[config.mk]
export PLATFORM = ihp-sg13g2
export DESIGN_NAME = fitness_accumulator_flat
export DESIGN_NICKNAME = d
export VERILOG_FILES = /design/src/rtl/fitness_accumulator_if.sv /design/src/rtl/fitness_accumulator.sv /design/src/flat_wrapper.sv
export SDC_FILE = /design/constraint.sdc
export NUM_CORES = 1
export LEC_CHECK = 0
export CAP_MARGIN = 20
export CORE_MARGIN = 24
export CORE_UTILIZATION = 40
export DETAILED_ROUTE_END_ITERATION = 6
export DONT_BUFFER_PORTS = 1
export RECOVER_POWER = 25
export SYNTH_ARGS = -nofsm -noshare
export SYNTH_HDL_FRONTEND = slang
export SYNTH_SLANG_ARGS = --single-unit
[constraint.sdc]
create_clock -name Clk -period 1.36 [get_ports Clk]
set_clock_uncertainty 0.1 [all_clocks]
set_input_delay 0.272 -clock Clk [delete_from_list [all_inputs] [get_ports Clk]]
set_output_delay 0.272 -clock Clk [all_outputs]
set_load 0.02 [all_outputs]
[src/rtl/fitness_accumulator_if.sv]
// Diff-stage handshake bus: one mismatch count per vector, valid/ready flow control.
interface fitness_accumulator_if #(
    parameter int DiffWidth = 3
);
    logic                 DiffValid;
    logic [DiffWidth-1:0] DiffIn;
    logic                 DiffReady;

    modport master (output DiffValid, output DiffIn, input DiffReady);
    modport slave  (input DiffValid, input DiffIn, output DiffReady);
endinterface

[src/rtl/fitness_accumulator.sv]
// Sums Diff-stage mismatch counts over Samples vectors per individual and tracks
// the lowest-scoring individual across one Population-sized generation.
//
// state | meaning
// IDLE  | waiting for Start; results of the last generation held
// ACCUM | accepting mismatch counts for the current individual
// EMIT  | one-cycle Fitness/Index presentation, best-so-far update
// DONE  | one-cycle end-of-generation pulse
module fitness_accumulator #(
    parameter int Width      = 8,
    parameter int DiffWidth  = $clog2(Width),
    parameter int Samples    = 16,
    parameter int Population = 32,
    localparam int SumWidth  = DiffWidth + $clog2(Samples) + 1,
    localparam int IdxWidth  = (Population > 1) ? $clog2(Population) : 1
) (
    input  logic                   Clk,
    input  logic                   Rst_n,
    input  logic                   Start,
    fitness_accumulator_if.slave   diff,
    output logic [SumWidth-1:0]    Fitness,
    output logic                   FitnessValid,
    output logic [IdxWidth-1:0]    Index,
    output logic [SumWidth-1:0]    BestFitness,
    output logic [IdxWidth-1:0]    BestIndex,
    output logic                   Busy,
    output logic                   Done
);

    localparam int SampWidth = (Samples > 1) ? $clog2(Samples) : 1;

    localparam logic [1:0] IDLE  = 2'd0;
    localparam logic [1:0] ACCUM = 2'd1;
    localparam logic [1:0] EMIT  = 2'd2;
    localparam logic [1:0] DONE  = 2'd3;

    localparam logic [SampWidth-1:0] SAMP_LAST = SampWidth'(Samples - 1);
    localparam logic [IdxWidth-1:0]  IDX_LAST  = IdxWidth'(Population - 1);

    logic [1:0]           state_q,    state_d;
    logic [SumWidth-1:0]  sum_q,      sum_d;
    logic [SampWidth-1:0] sample_q,   sample_d;
    logic [IdxWidth-1:0]  ind_q,      ind_d;
    logic [SumWidth-1:0]  fitness_q,  fitness_d;
    logic [IdxWidth-1:0]  index_q,    index_d;
    logic [SumWidth-1:0]  best_fit_q, best_fit_d;
    logic [IdxWidth-1:0]  best_idx_q, best_idx_d;
    logic [SumWidth-1:0]  sum_add;

    // Next-state and datapath: accumulate in ACCUM, publish and compare in EMIT.
    always_comb begin
        state_d    = state_q;
        sum_d      = sum_q;
        sample_d   = sample_q;
        ind_d      = ind_q;
        fitness_d  = fitness_q;
        index_d    = index_q;
        best_fit_d = best_fit_q;
        best_idx_d = best_idx_q;
        sum_add    = sum_q + SumWidth'(diff.DiffIn);

        case (state_q)
            IDLE: begin
                if (Start) begin
                    state_d    = ACCUM;
                    sum_d      = '0;
                    sample_d   = '0;
                    ind_d      = '0;
                    best_fit_d = '1;
                    best_idx_d = '0;
                end
            end
            ACCUM: begin
                if (diff.DiffValid) begin
                    sum_d = sum_add;
                    if (sample_q == SAMP_LAST) begin
                        // Latch the result now so it is stable for the whole EMIT cycle.
                        fitness_d = sum_add;
                        index_d   = ind_q;
                        state_d   = EMIT;
                    end else begin
                        sample_d = sample_q + 1'b1;
                    end
                end
            end
            EMIT: begin
                // Strict compare: on a tie the earlier individual keeps the title.
                if (fitness_q < best_fit_q) begin
                    best_fit_d = fitness_q;
                    best_idx_d = index_q;
                end
                sum_d    = '0;
                sample_d = '0;
                ind_d    = ind_q + 1'b1;
                state_d  = (ind_q == IDX_LAST) ? DONE : ACCUM;
            end
            DONE: begin
                state_d = IDLE;
            end
            default: begin
                state_d = IDLE;
            end
        endcase
    end

    // State and datapath registers with synchronous active-low reset.
    always_ff @(posedge Clk) begin
        if (!Rst_n) begin
            state_q    <= IDLE;
            sum_q      <= '0;
            sample_q   <= '0;
            ind_q      <= '0;
            fitness_q  <= '0;
            index_q    <= '0;
            best_fit_q <= '1;
            best_idx_q <= '0;
        end else begin
            state_q    <= state_d;
            sum_q      <= sum_d;
            sample_q   <= sample_d;
            ind_q      <= ind_d;
            fitness_q  <= fitness_d;
            index_q    <= index_d;
            best_fit_q <= best_fit_d;
            best_idx_q <= best_idx_d;
        end
    end

    assign diff.DiffReady = (state_q == ACCUM);
    assign FitnessValid   = (state_q == EMIT);
    assign Done           = (state_q == DONE);
    assign Busy           = (state_q != IDLE);
    assign Fitness        = fitness_q;
    assign Index          = index_q;
    assign BestFitness    = best_fit_q;
    assign BestIndex      = best_idx_q;

endmodule
[src/flat_wrapper.sv]
// flat-port wrapper written by rule: the top's interface ports become plain ports
module fitness_accumulator_flat 
#(
    parameter int Width      = 8,
    parameter int DiffWidth  = $clog2(Width),
    parameter int Samples    = 16,
    parameter int Population = 32,
    localparam int SumWidth  = DiffWidth + $clog2(Samples) + 1,
    localparam int IdxWidth  = (Population > 1) ? $clog2(Population) : 1
)
  (Clk, Rst_n, Start, Fitness, FitnessValid, Index, BestFitness, BestIndex, Busy, Done, diff_DiffValid, diff_DiffIn, diff_DiffReady);
  fitness_accumulator_if #(.DiffWidth(DiffWidth)) diff_i ();
  input  logic Clk;
  input  logic Rst_n;
  input  logic Start;
  output logic [SumWidth-1:0] Fitness;
  output logic FitnessValid;
  output logic [IdxWidth-1:0] Index;
  output logic [SumWidth-1:0] BestFitness;
  output logic [IdxWidth-1:0] BestIndex;
  output logic Busy;
  output logic Done;
  input wire logic [$bits(diff_i.DiffValid)-1:0] diff_DiffValid;
  input wire logic [$bits(diff_i.DiffIn)-1:0] diff_DiffIn;
  output wire logic [$bits(diff_i.DiffReady)-1:0] diff_DiffReady;
  assign diff_i.DiffValid = diff_DiffValid;
  assign diff_i.DiffIn = diff_DiffIn;
  assign diff_DiffReady = diff_i.DiffReady;
  fitness_accumulator #(.Width(Width), .DiffWidth(DiffWidth), .Samples(Samples), .Population(Population)) u_core (.Clk(Clk), .Rst_n(Rst_n), .Start(Start), .diff(diff_i), .Fitness(Fitness), .FitnessValid(FitnessValid), .Index(Index), .BestFitness(BestFitness), .BestIndex(BestIndex), .Busy(Busy), .Done(Done));
endmodule
==> flow_summary.toml, run 1 <==
[status]
run_status = "finished, final reports clean"

[setup_path]
rr_worst_depth = 6
worst_ep_arrival_time_ps = 1300
minimum_setup_slack_among_reg_to_reg_paths_ps = 70
regToRegEndpoint = "u_core.BestFitness[4]"
reg_to_reg_critical_path_startpoint = "u_core.BestFitness[1]"
crit_start = "u_core.BestFitness[1]"
endpoint_type_of_the_worst_setup_path = "flop"
timing.critical_path.fanout_max = 5
critical_path_class = "flop to flop"
start_kind = "flop"
cp.required_ps = 1370

[power_and_ir_drop]
power.sequential.fraction_pct = 72.4
power.share.combinational_pct = 5.0
pwr-share-clk_pct = 22.6
power.switching_fraction_pct = 15.7
power_density_nw_per_um2 = 471
internal_power_w = 0.00206
sw_pwr_w = 0.000384
power.leakage_nw = 372
vdd.ir_drop.worst_mv = 5.82

[global_routing]
first_global_vias = 2079
grt_max_degree = 42
groute.usage.overall_pct = 4.65
grt_remaining_overflow = 0
global_route_wire_length_before_repair_mm = 12.5
grt_antenna_before_repair = 0

[logic_synthesis]
syn_avg_cell_area_um2 = 16.2
area_of_the_mapped_netlist_um2 = 4530
share_of_the_synthesized_area_in_the_top_cell_type_pct = 48.7
post-synth-top-area-cell = "sg13g2_dfrbpq_1"
synth_cells = 280
postSynth.topFlopCell = "sg13g2_dfrbpq_1"
largest_cells_by_area_after_synthesis = "sg13g2_dfrbpq_1 (49%), sg13g2_mux2_1 (5.2%), sg13g2_a21oi_1 (4.6%)"
yosys_warnings = 1
number_of_synthesized_register_bits = 45
seq_area_frac_synth_pct = 48.7
ys_types = 34

[placement]
place_inst = 348
numPortBuffers = 0
gp_congestion = 0.495
post-dp-hpwl_mm = 6.00
place_ws_ps = 38.8

[route]
via_per_inst = 5.71
vias = 2068
finalWirelength_mm = 7.93
dr_wl_metal4_um = 194
drt-pass1-iter-count = 4
metal3RoutedLength_mm = 3.71
detailedRoute.firstIterationViolations = 76
route.detailed.wl_per_inst_um = 21.9
remaining_drc_errors = 0
post_route_metal2_wirelength_mm = 4.02
antenna_left = 0

[timing]
fmax_mhz = 772
min_period_over_period_pct = 95.2
finalWorstSetupSlack_ps = 65.4
fin_crit_ps = 1290
finalSetupViolCount = 0
finalSetupTns_ps = 0
tightestPinTransition_ps = 224
hold_viol = 0
fanout_violations = 0
timing.final.max_slew_violations = 0
slew-limit-headroom_pct = 91.1
rsz_0062_raised_after_global_routing = "true"

[worst_hold_path]
worst_hold_path_type = "primary input to flop"
timing.hold.worst_endpoint = "u_core.state_q[1]"
whs_path_depth = 2
hp-start = "Rst_n"

[cells_and_area]
finalNetCount = 368
diodes = 0
layout-drive-gt1-share_pct = 6.35
layout_common_cells = "sg13g2_tiehi (45), sg13g2_dfrbpq_1 (44), sg13g2_buf_1 (35)"
post_layout_nonfiller_instances = 362
layout.cells.most_common = "sg13g2_tiehi"
finalCoreUtilization_pct = 47.9
area_delta_synth_final_pct = 14.5

[clock_tree]
max-clock-path-buffers = 2
clkLatencyLatePin_ps = 230
tritoncts = "built"
clock-sinks = 45
clk_transition_reported_paths_ps = 50
numCtsBuffers = 9
clk_root_buffer_cell = "sg13g2_buf_4"
htreeDepth = 3

[die]
nWellTaps = 0
die-area_um2 = 23800
core_area_um2 = 10800
top_level_ports = 37
die_w_um = 154
rows = 27
die_height_um = 154
start_util_pct = 41.8

[flow_run]
drv_cap = 0
[through the flow]
stage          cell area, µm²  total power [W]  hold slack, ps
3_5_place_dp             5010          0.00191             207
6_report                 5180          0.00244            32.0
5_1_grt                  5180          0.00253            21.0
3_3_place_gp             5010          0.00191             206
4_1_cts                  5160          0.00247            26.4
2_1_floorplan            4850          0.00190             190
[per-layer routing]
metal   track usage (%)  share of wire [%]  up-vias
Metal1                -                  -     1111
Metal2             11.2                 51      925
Metal3             7.73                 47       32
Metal4           0.0573                2.4        0
Metal5                0                  0        -
[power groups by stage]
| stage | combinational (W) | sequential (W) | clock (W) |
|---|---|---|---|
| floorplan | 0.000110 | 0.00179 | 0 |
| global placement | 0.000119 | 0.00179 | 0 |
| detailed placement | 0.000119 | 0.00179 | 0 |
| CTS | 0.000119 | 0.00177 | 0.000580 |
| global route | 0.000134 | 0.00176 | 0.000632 |
| finish | 0.000121 | 0.00177 | 0.000553 |
[cells in the mapped netlist, types with 11 or more instances]
master           number
sg13g2_nand2b_1      14
sg13g2_nand2_1       28
sg13g2_inv_1         11
sg13g2_a21oi_1       23
sg13g2_dfrbpq_1      45
sg13g2_o21ai_1       18
sg13g2_mux2_1        13
sg13g2_nand3_1       14
sg13g2_nor2_1        22
[timing repair]
action | 4_1_cts | 5_1_grt
hold buffers | 0 | 0
gates resized for setup | 0 | 3
setup buffers | 0 | 2
setup endpoints to repair | 0 | 17
[critical path, stage by stage (launching register included)]
cell and delay (ps):
sg13g2_dfrbpq_1 210, sg13g2_nand2b_1 100, sg13g2_a221oi_1 150, sg13g2_o21ai_1 90, sg13g2_a221oi_1 150, sg13g2_buf_1 190, sg13g2_mux2_1 190
[worst max path at each step]
stage          cells past startpoint                    end
3_5_place_dp                       7  u_core.BestFitness[7]
4_1_cts                            6  u_core.BestFitness[5]
2_1_floorplan                      7      u_core.Fitness[6]
5_1_grt                            6  u_core.BestFitness[2]
3_3_place_gp                       6  u_core.BestFitness[7]
6_report                           6  u_core.BestFitness[4]
[state kept, by name (all words and copies together) (netlist names)]
signal and count:
u_core.BestIndex 5, u_core.sample_q 4, u_core.state_q 2, u_core.Index 5
u_core.sum_q 8, u_core.ind_q 5, u_core.BestFitness 8, u_core.Fitness 8
[area by class of cell]
type                    instances  area (µm²)
fillers                       639        5640
flip-flops and latches         45        2210
multi-input cells             207        2110
tie cells                      45         327
repair buffers                 40         314
clock buffers                   9         131
inverters                      13        78.0
clock inverters                 3        16.3
[logic make-up after synthesis]
logic type	Yosys count	synth area share, %
DFF	45	48.7
AOI/OAI and AO/OA	51	10.9
buffers and inverters	27	4.65
and+or+nand+nor	132	26.8
muxes	13	5.21
xor gates and xnor gates	11	3.53
other	1	0.160
Power figures use the tool's default switching activity.
==> run 2: changes to the inputs <==
CELL_PAD_IN_SITES_DETAIL_PLACEMENT = 1   (was not set)
CELL_PAD_IN_SITES_GLOBAL_PLACEMENT = 2   (was not set)
CTS_CLUSTER_SIZE = 8   (was not set)
PLACE_DENSITY_LB_ADDON = 0.1   (was not set)
==> flow_summary.toml, run 2 (same netlist as run 1, synthesis figures left out) <==
[global_routing]
global_route_wire_length_before_repair_mm = 14.4
grt_max_degree = 42
grt_remaining_overflow = 0
groute.usage.overall_pct = 5.35
first_global_vias = 2300
grt_antenna_before_repair = 0

[placement]
gp_congestion = 0.497
place_inst = 353
post-dp-hpwl_mm = 6.82
place_ws_ps = 66.5
numPortBuffers = 0

[setup_path]
start_kind = "flop"
endpoint_type_of_the_worst_setup_path = "flop"
critical_path_class = "flop to flop"
reg_to_reg_critical_path_startpoint = "u_core.sum_q[0]"
worst_ep_arrival_time_ps = 1280
regToRegEndpoint = "u_core.Fitness[5]"
crit_start = "u_core.sum_q[0]"
minimum_setup_slack_among_reg_to_reg_paths_ps = 100
cp.required_ps = 1370
rr_worst_depth = 8
timing.critical_path.fanout_max = 6

[status]
run_status = "finished, final reports clean"

[route]
post_route_metal2_wirelength_mm = 4.66
antenna_left = 0
metal3RoutedLength_mm = 4.15
route.detailed.wl_per_inst_um = 23.9
via_per_inst = 5.57
drt-pass1-iter-count = 4
vias = 2066
dr_wl_metal4_um = 54
remaining_drc_errors = 0
detailedRoute.firstIterationViolations = 66
finalWirelength_mm = 8.86

[power_and_ir_drop]
design_power_total_w = 0.00246
internal_power_w = 0.00206
power.leakage_nw = 331
power.switching_fraction_pct = 16.0
pwr-share-clk_pct = 22.7
power.share.combinational_pct = 5.3
power_density_nw_per_um2 = 467
vdd.ir_drop.worst_mv = 5.71
power.sequential.fraction_pct = 72.0
sw_pwr_w = 0.000393

[worst_hold_path]
worst_hold_path_type = "primary input to flop"
whs_path_depth = 2
timing.hold.worst_endpoint = "u_core.state_q[1]"
hp-start = "Rst_n"

[timing]
tightestPinTransition_ps = 246
fin_crit_ps = 1260
hold_viol = 0
finalSetupViolCount = 0
fmax_mhz = 791
timing.final.max_slew_violations = 0
fanout_violations = 0
slew-limit-headroom_pct = 90.2
min_period_over_period_pct = 92.9
finalSetupTns_ps = 0
rsz_0062_raised_after_global_routing = "false"
finalWorstSetupSlack_ps = 96.1

[die]
start_util_pct = 41.8
nWellTaps = 0
rows = 27
die_w_um = 154
core_area_um2 = 10800
die_height_um = 154
top_level_ports = 37
die-area_um2 = 23800

[cells_and_area]
post_layout_nonfiller_instances = 371
layout-drive-gt1-share_pct = 7.55
finalCoreUtilization_pct = 48.6
layout.cells.most_common = "sg13g2_tiehi"
area_delta_synth_final_pct = 16.3
diodes = 0
layout_common_cells = "sg13g2_tiehi (45), sg13g2_buf_1 (42), sg13g2_dfrbpq_1 (41)"
finalNetCount = 377

[clock_tree]
clk_root_buffer_cell = "sg13g2_buf_4"
tritoncts = "built"
clock-sinks = 45
htreeDepth = 3
numCtsBuffers = 9
max-clock-path-buffers = 2
clkLatencyLatePin_ps = 230
clk_transition_reported_paths_ps = 50
cts_hold_buffers = 0

[flow_run]
drv_cap = 0
-- run 2: final cells by class --
cell class / instances / area, µm²
clock buffers: 9 / 131
flip-flops and latches: 45 / 2210
fillers: 768 / 5560
inverters: 13 / 78.0
clock inverters: 3 / 16.3
tie cells: 45 / 327
repair buffers: 49 / 394
multi-input cells: 207 / 2110
-- run 2: metrics by stage --
stage	hold slack [ps]	instance area [µm²]
floorplan	190	4850
global placement	201	5050
detailed placement	212	5050
CTS	27.6	5200
global route	31.5	5270
finish	30.4	5270
-- run 2: how the worst max path moves through the flow --
stage / to / slack, ps / cells past startpoint
2_1_floorplan: u_core.Fitness[6] / 70 / 7
3_3_place_gp: u_core.sum_q[4] / 80 / 7
3_5_place_dp: u_core.sum_q[4] / 70 / 7
4_1_cts: FitnessValid / 50 / 5
5_1_grt: u_core.Index[0] / 0.8 / 6
6_report: u_core.Fitness[5] / 100 / 8
-- run 2: repair_timing --
item                                    in CTS  in global routing
setup buffers                                0                  6
pin swaps                                    0                  2
gates cloned                                 0                  0
resized for setup                            3                  7
endpoints found under the setup margin       1                 28
hold endpoints to repair                     0                  0
-- run 2: worst max-delay path, stage by stage, from the launching register on --
cell and delay, ps:
sg13g2_dfrbpq_1 230, sg13g2_a22oi_1 90, sg13g2_a221oi_1 150, sg13g2_buf_2 140, sg13g2_buf_1 90, sg13g2_buf_1 70, sg13g2_nand3_1 90, sg13g2_nand3_1 70
sg13g2_and3_1 120
-- run 2: metal layers --
metal / track usage, % / vias to the layer above / share of wire [%]
Metal1: - / 1132 / -
Metal2: 13.1 / 924 / 53
Metal3: 8.78 / 10 / 47
Metal4: 0 / 0 / 0.61
Metal5: 0 / - / 0
-- run 2: power groups by stage --
stage                     combinational [W]  clock [W]  sequential, W
after floorplan                    0.000110          0        0.00179
after global routing               0.000146   0.000641        0.00177
after detailed placement           0.000124          0        0.00179
after global placement             0.000123          0        0.00179
after CTS                          0.000125   0.000588        0.00177
final                              0.000131   0.000556        0.00177
==> run 3: changes to the inputs <==
SETUP_SLACK_MARGIN = 0.3   (was not set)
==> flow_summary.toml, run 3 (same netlist as run 1, synthesis figures left out) <==
[clock_tree]
numCtsBuffers = 9
clkLatencyLatePin_ps = 240
clk_transition_reported_paths_ps = 50
htreeDepth = 3
clk_root_buffer_cell = "sg13g2_buf_4"
max-clock-path-buffers = 2
tritoncts = "built"
clock-sinks = 45

[timing]
fanout_violations = 0
timing.final.max_slew_violations = 0
fin_crit_ps = 1340
finalSetupTns_ps = 0
fmax_mhz = 747
finalWorstSetupSlack_ps = 21.7
min_period_over_period_pct = 98.4
tightestPinTransition_ps = 267
slew-limit-headroom_pct = 89.4
worst_hold_check_slack_ps = 34.1
rsz_0062_raised_after_global_routing = "true"
finalSetupViolCount = 0
hold_viol = 0

[setup_path]
regToRegEndpoint = "u_core.BestIndex[2]"
crit_path_cell_trace = "nand2b_1 > a221oi_1 > o21ai_1 > a221oi_1 > buf_4 > mux2_1"
minimum_setup_slack_among_reg_to_reg_paths_ps = 20
timing.critical_path.slowest_stage_cell = "sg13g2_a221oi_1"
rr_worst_depth = 6
critical_path_class = "flop to flop"
start_kind = "flop"
timing.critical_path.max_delay_family = "compound AO/OA/AOI/OAI gates"
timing.critical_path.fanout_max = 8
worstPathBufferInverterCount = 1
reg_to_reg_critical_path_startpoint = "u_core.BestFitness[1]"
cpMostUsedCell = "sg13g2_a221oi_1"
worst_ep_arrival_time_ps = 1350
maximum_single_stage_delay_on_the_critical_path_ps = 210
cp.required_ps = 1370
endpoint_type_of_the_worst_setup_path = "flop"

[placement]
gp_congestion = 0.495
place_inst = 348
place_ws_ps = 37.6
post-dp-hpwl_mm = 6.78
numPortBuffers = 0

[power_and_ir_drop]
power_density_nw_per_um2 = 418
vdd.ir_drop.worst_mv = 3.50
power.leakage_nw = 290

[route]
dr_wl_metal4_um = 47
finalWirelength_mm = 10.1
vias = 2237
remaining_drc_errors = 0
route.detailed.wl_per_inst_um = 24.8
antenna_left = 0
drt-pass1-iter-count = 4
metal3RoutedLength_mm = 4.32
post_route_metal2_wirelength_mm = 5.68
via_per_inst = 5.51
detailedRoute.firstIterationViolations = 112

[cells_and_area]
diodes = 0
layout.cells.most_common = "sg13g2_buf_1"
post_layout_nonfiller_instances = 406
area_delta_synth_final_pct = 36.7
layout_common_cells = "sg13g2_buf_1 (47), sg13g2_tiehi (45), sg13g2_dfrbpq_1 (33)"
layout-drive-gt1-share_pct = 26.6
finalNetCount = 408

[global_routing]
global_route_wire_length_before_repair_mm = 15.1
grt_antenna_before_repair = 0
grt_max_degree = 42
grt_remaining_overflow = 0
first_global_vias = 2348
groute.usage.overall_pct = 5.61

[worst_hold_path]
hp-start = "Rst_n"
worst_hold_path_type = "primary input to flop"
whs_path_depth = 2
timing.hold.worst_endpoint = "u_core.Fitness[7]"

[die]
die_height_um = 154
core_area_um2 = 10800
die_w_um = 154
start_util_pct = 41.8
top_level_ports = 37
rows = 27
die-area_um2 = 23800
nWellTaps = 0

[flow_run]
drv_cap = 0

[status]
run_status = "finished, final reports clean"
## run 3: area by class of cell
type | instances | area [µm²]
inverter | 13 | 83.5
tie | 45 | 327
clock inverter | 3 | 16.3
timing repair buffer | 80 | 1080
multi-input combinational | 207 | 2290
clock buffer | 13 | 160
fill | 727 | 4640
sequential | 45 | 2230
## run 3: layer usage
metal	vias up	part of all wire, %	global-route usage (%)
Metal4	0	0.47	0
Metal5	-	0	0
Metal1	1205	-	-
Metal2	1020	57	14.0
Metal3	12	43	8.95
## run 3: through the flow
step | util [%] | area (µm²) | total power (W)
5_1_grt | 57.1 | 6190 | 0.00268
4_1_cts | 53.1 | 5750 | 0.00257
3_3_place_gp | 46.8 | 5070 | 0.00191
3_5_place_dp | 46.8 | 5070 | 0.00191
2_1_floorplan | - | 4960 | 0.00191
6_report | 57.1 | 6190 | 0.00259
## run 3: what timing repair did
action	4_1_cts	5_1_grt
pin swaps	21	35
setup endpoints to repair	44	45
hold buffers	0	0
gates resized for setup	49	48
setup buffers	27	15
endpoints found under the hold margin	0	0
## run 3: worst max-delay path by stage
stage                               start                    end  slack (ps)  cells past startpoint
finish              u_core.BestFitness[1]    u_core.BestIndex[2]          20                      6
global route        u_core.BestFitness[1]    u_core.BestIndex[1]        -110                      6
CTS                 u_core.BestFitness[1]    u_core.BestIndex[2]          30                      6
detailed placement  u_core.BestFitness[1]  u_core.BestFitness[3]          40                      6
global placement           diff_DiffIn[1]      u_core.Fitness[5]          40                      7
floorplan           u_core.BestFitness[1]  u_core.BestFitness[3]         150                      7
## run 3: power by group
part / internal [W] / switching, W
sequential: 0.00176 / 0.00000642
combinational: 0.000116 / 0.000103
clock: 0.000283 / 0.000314
total: 0.00216 / 0.000423
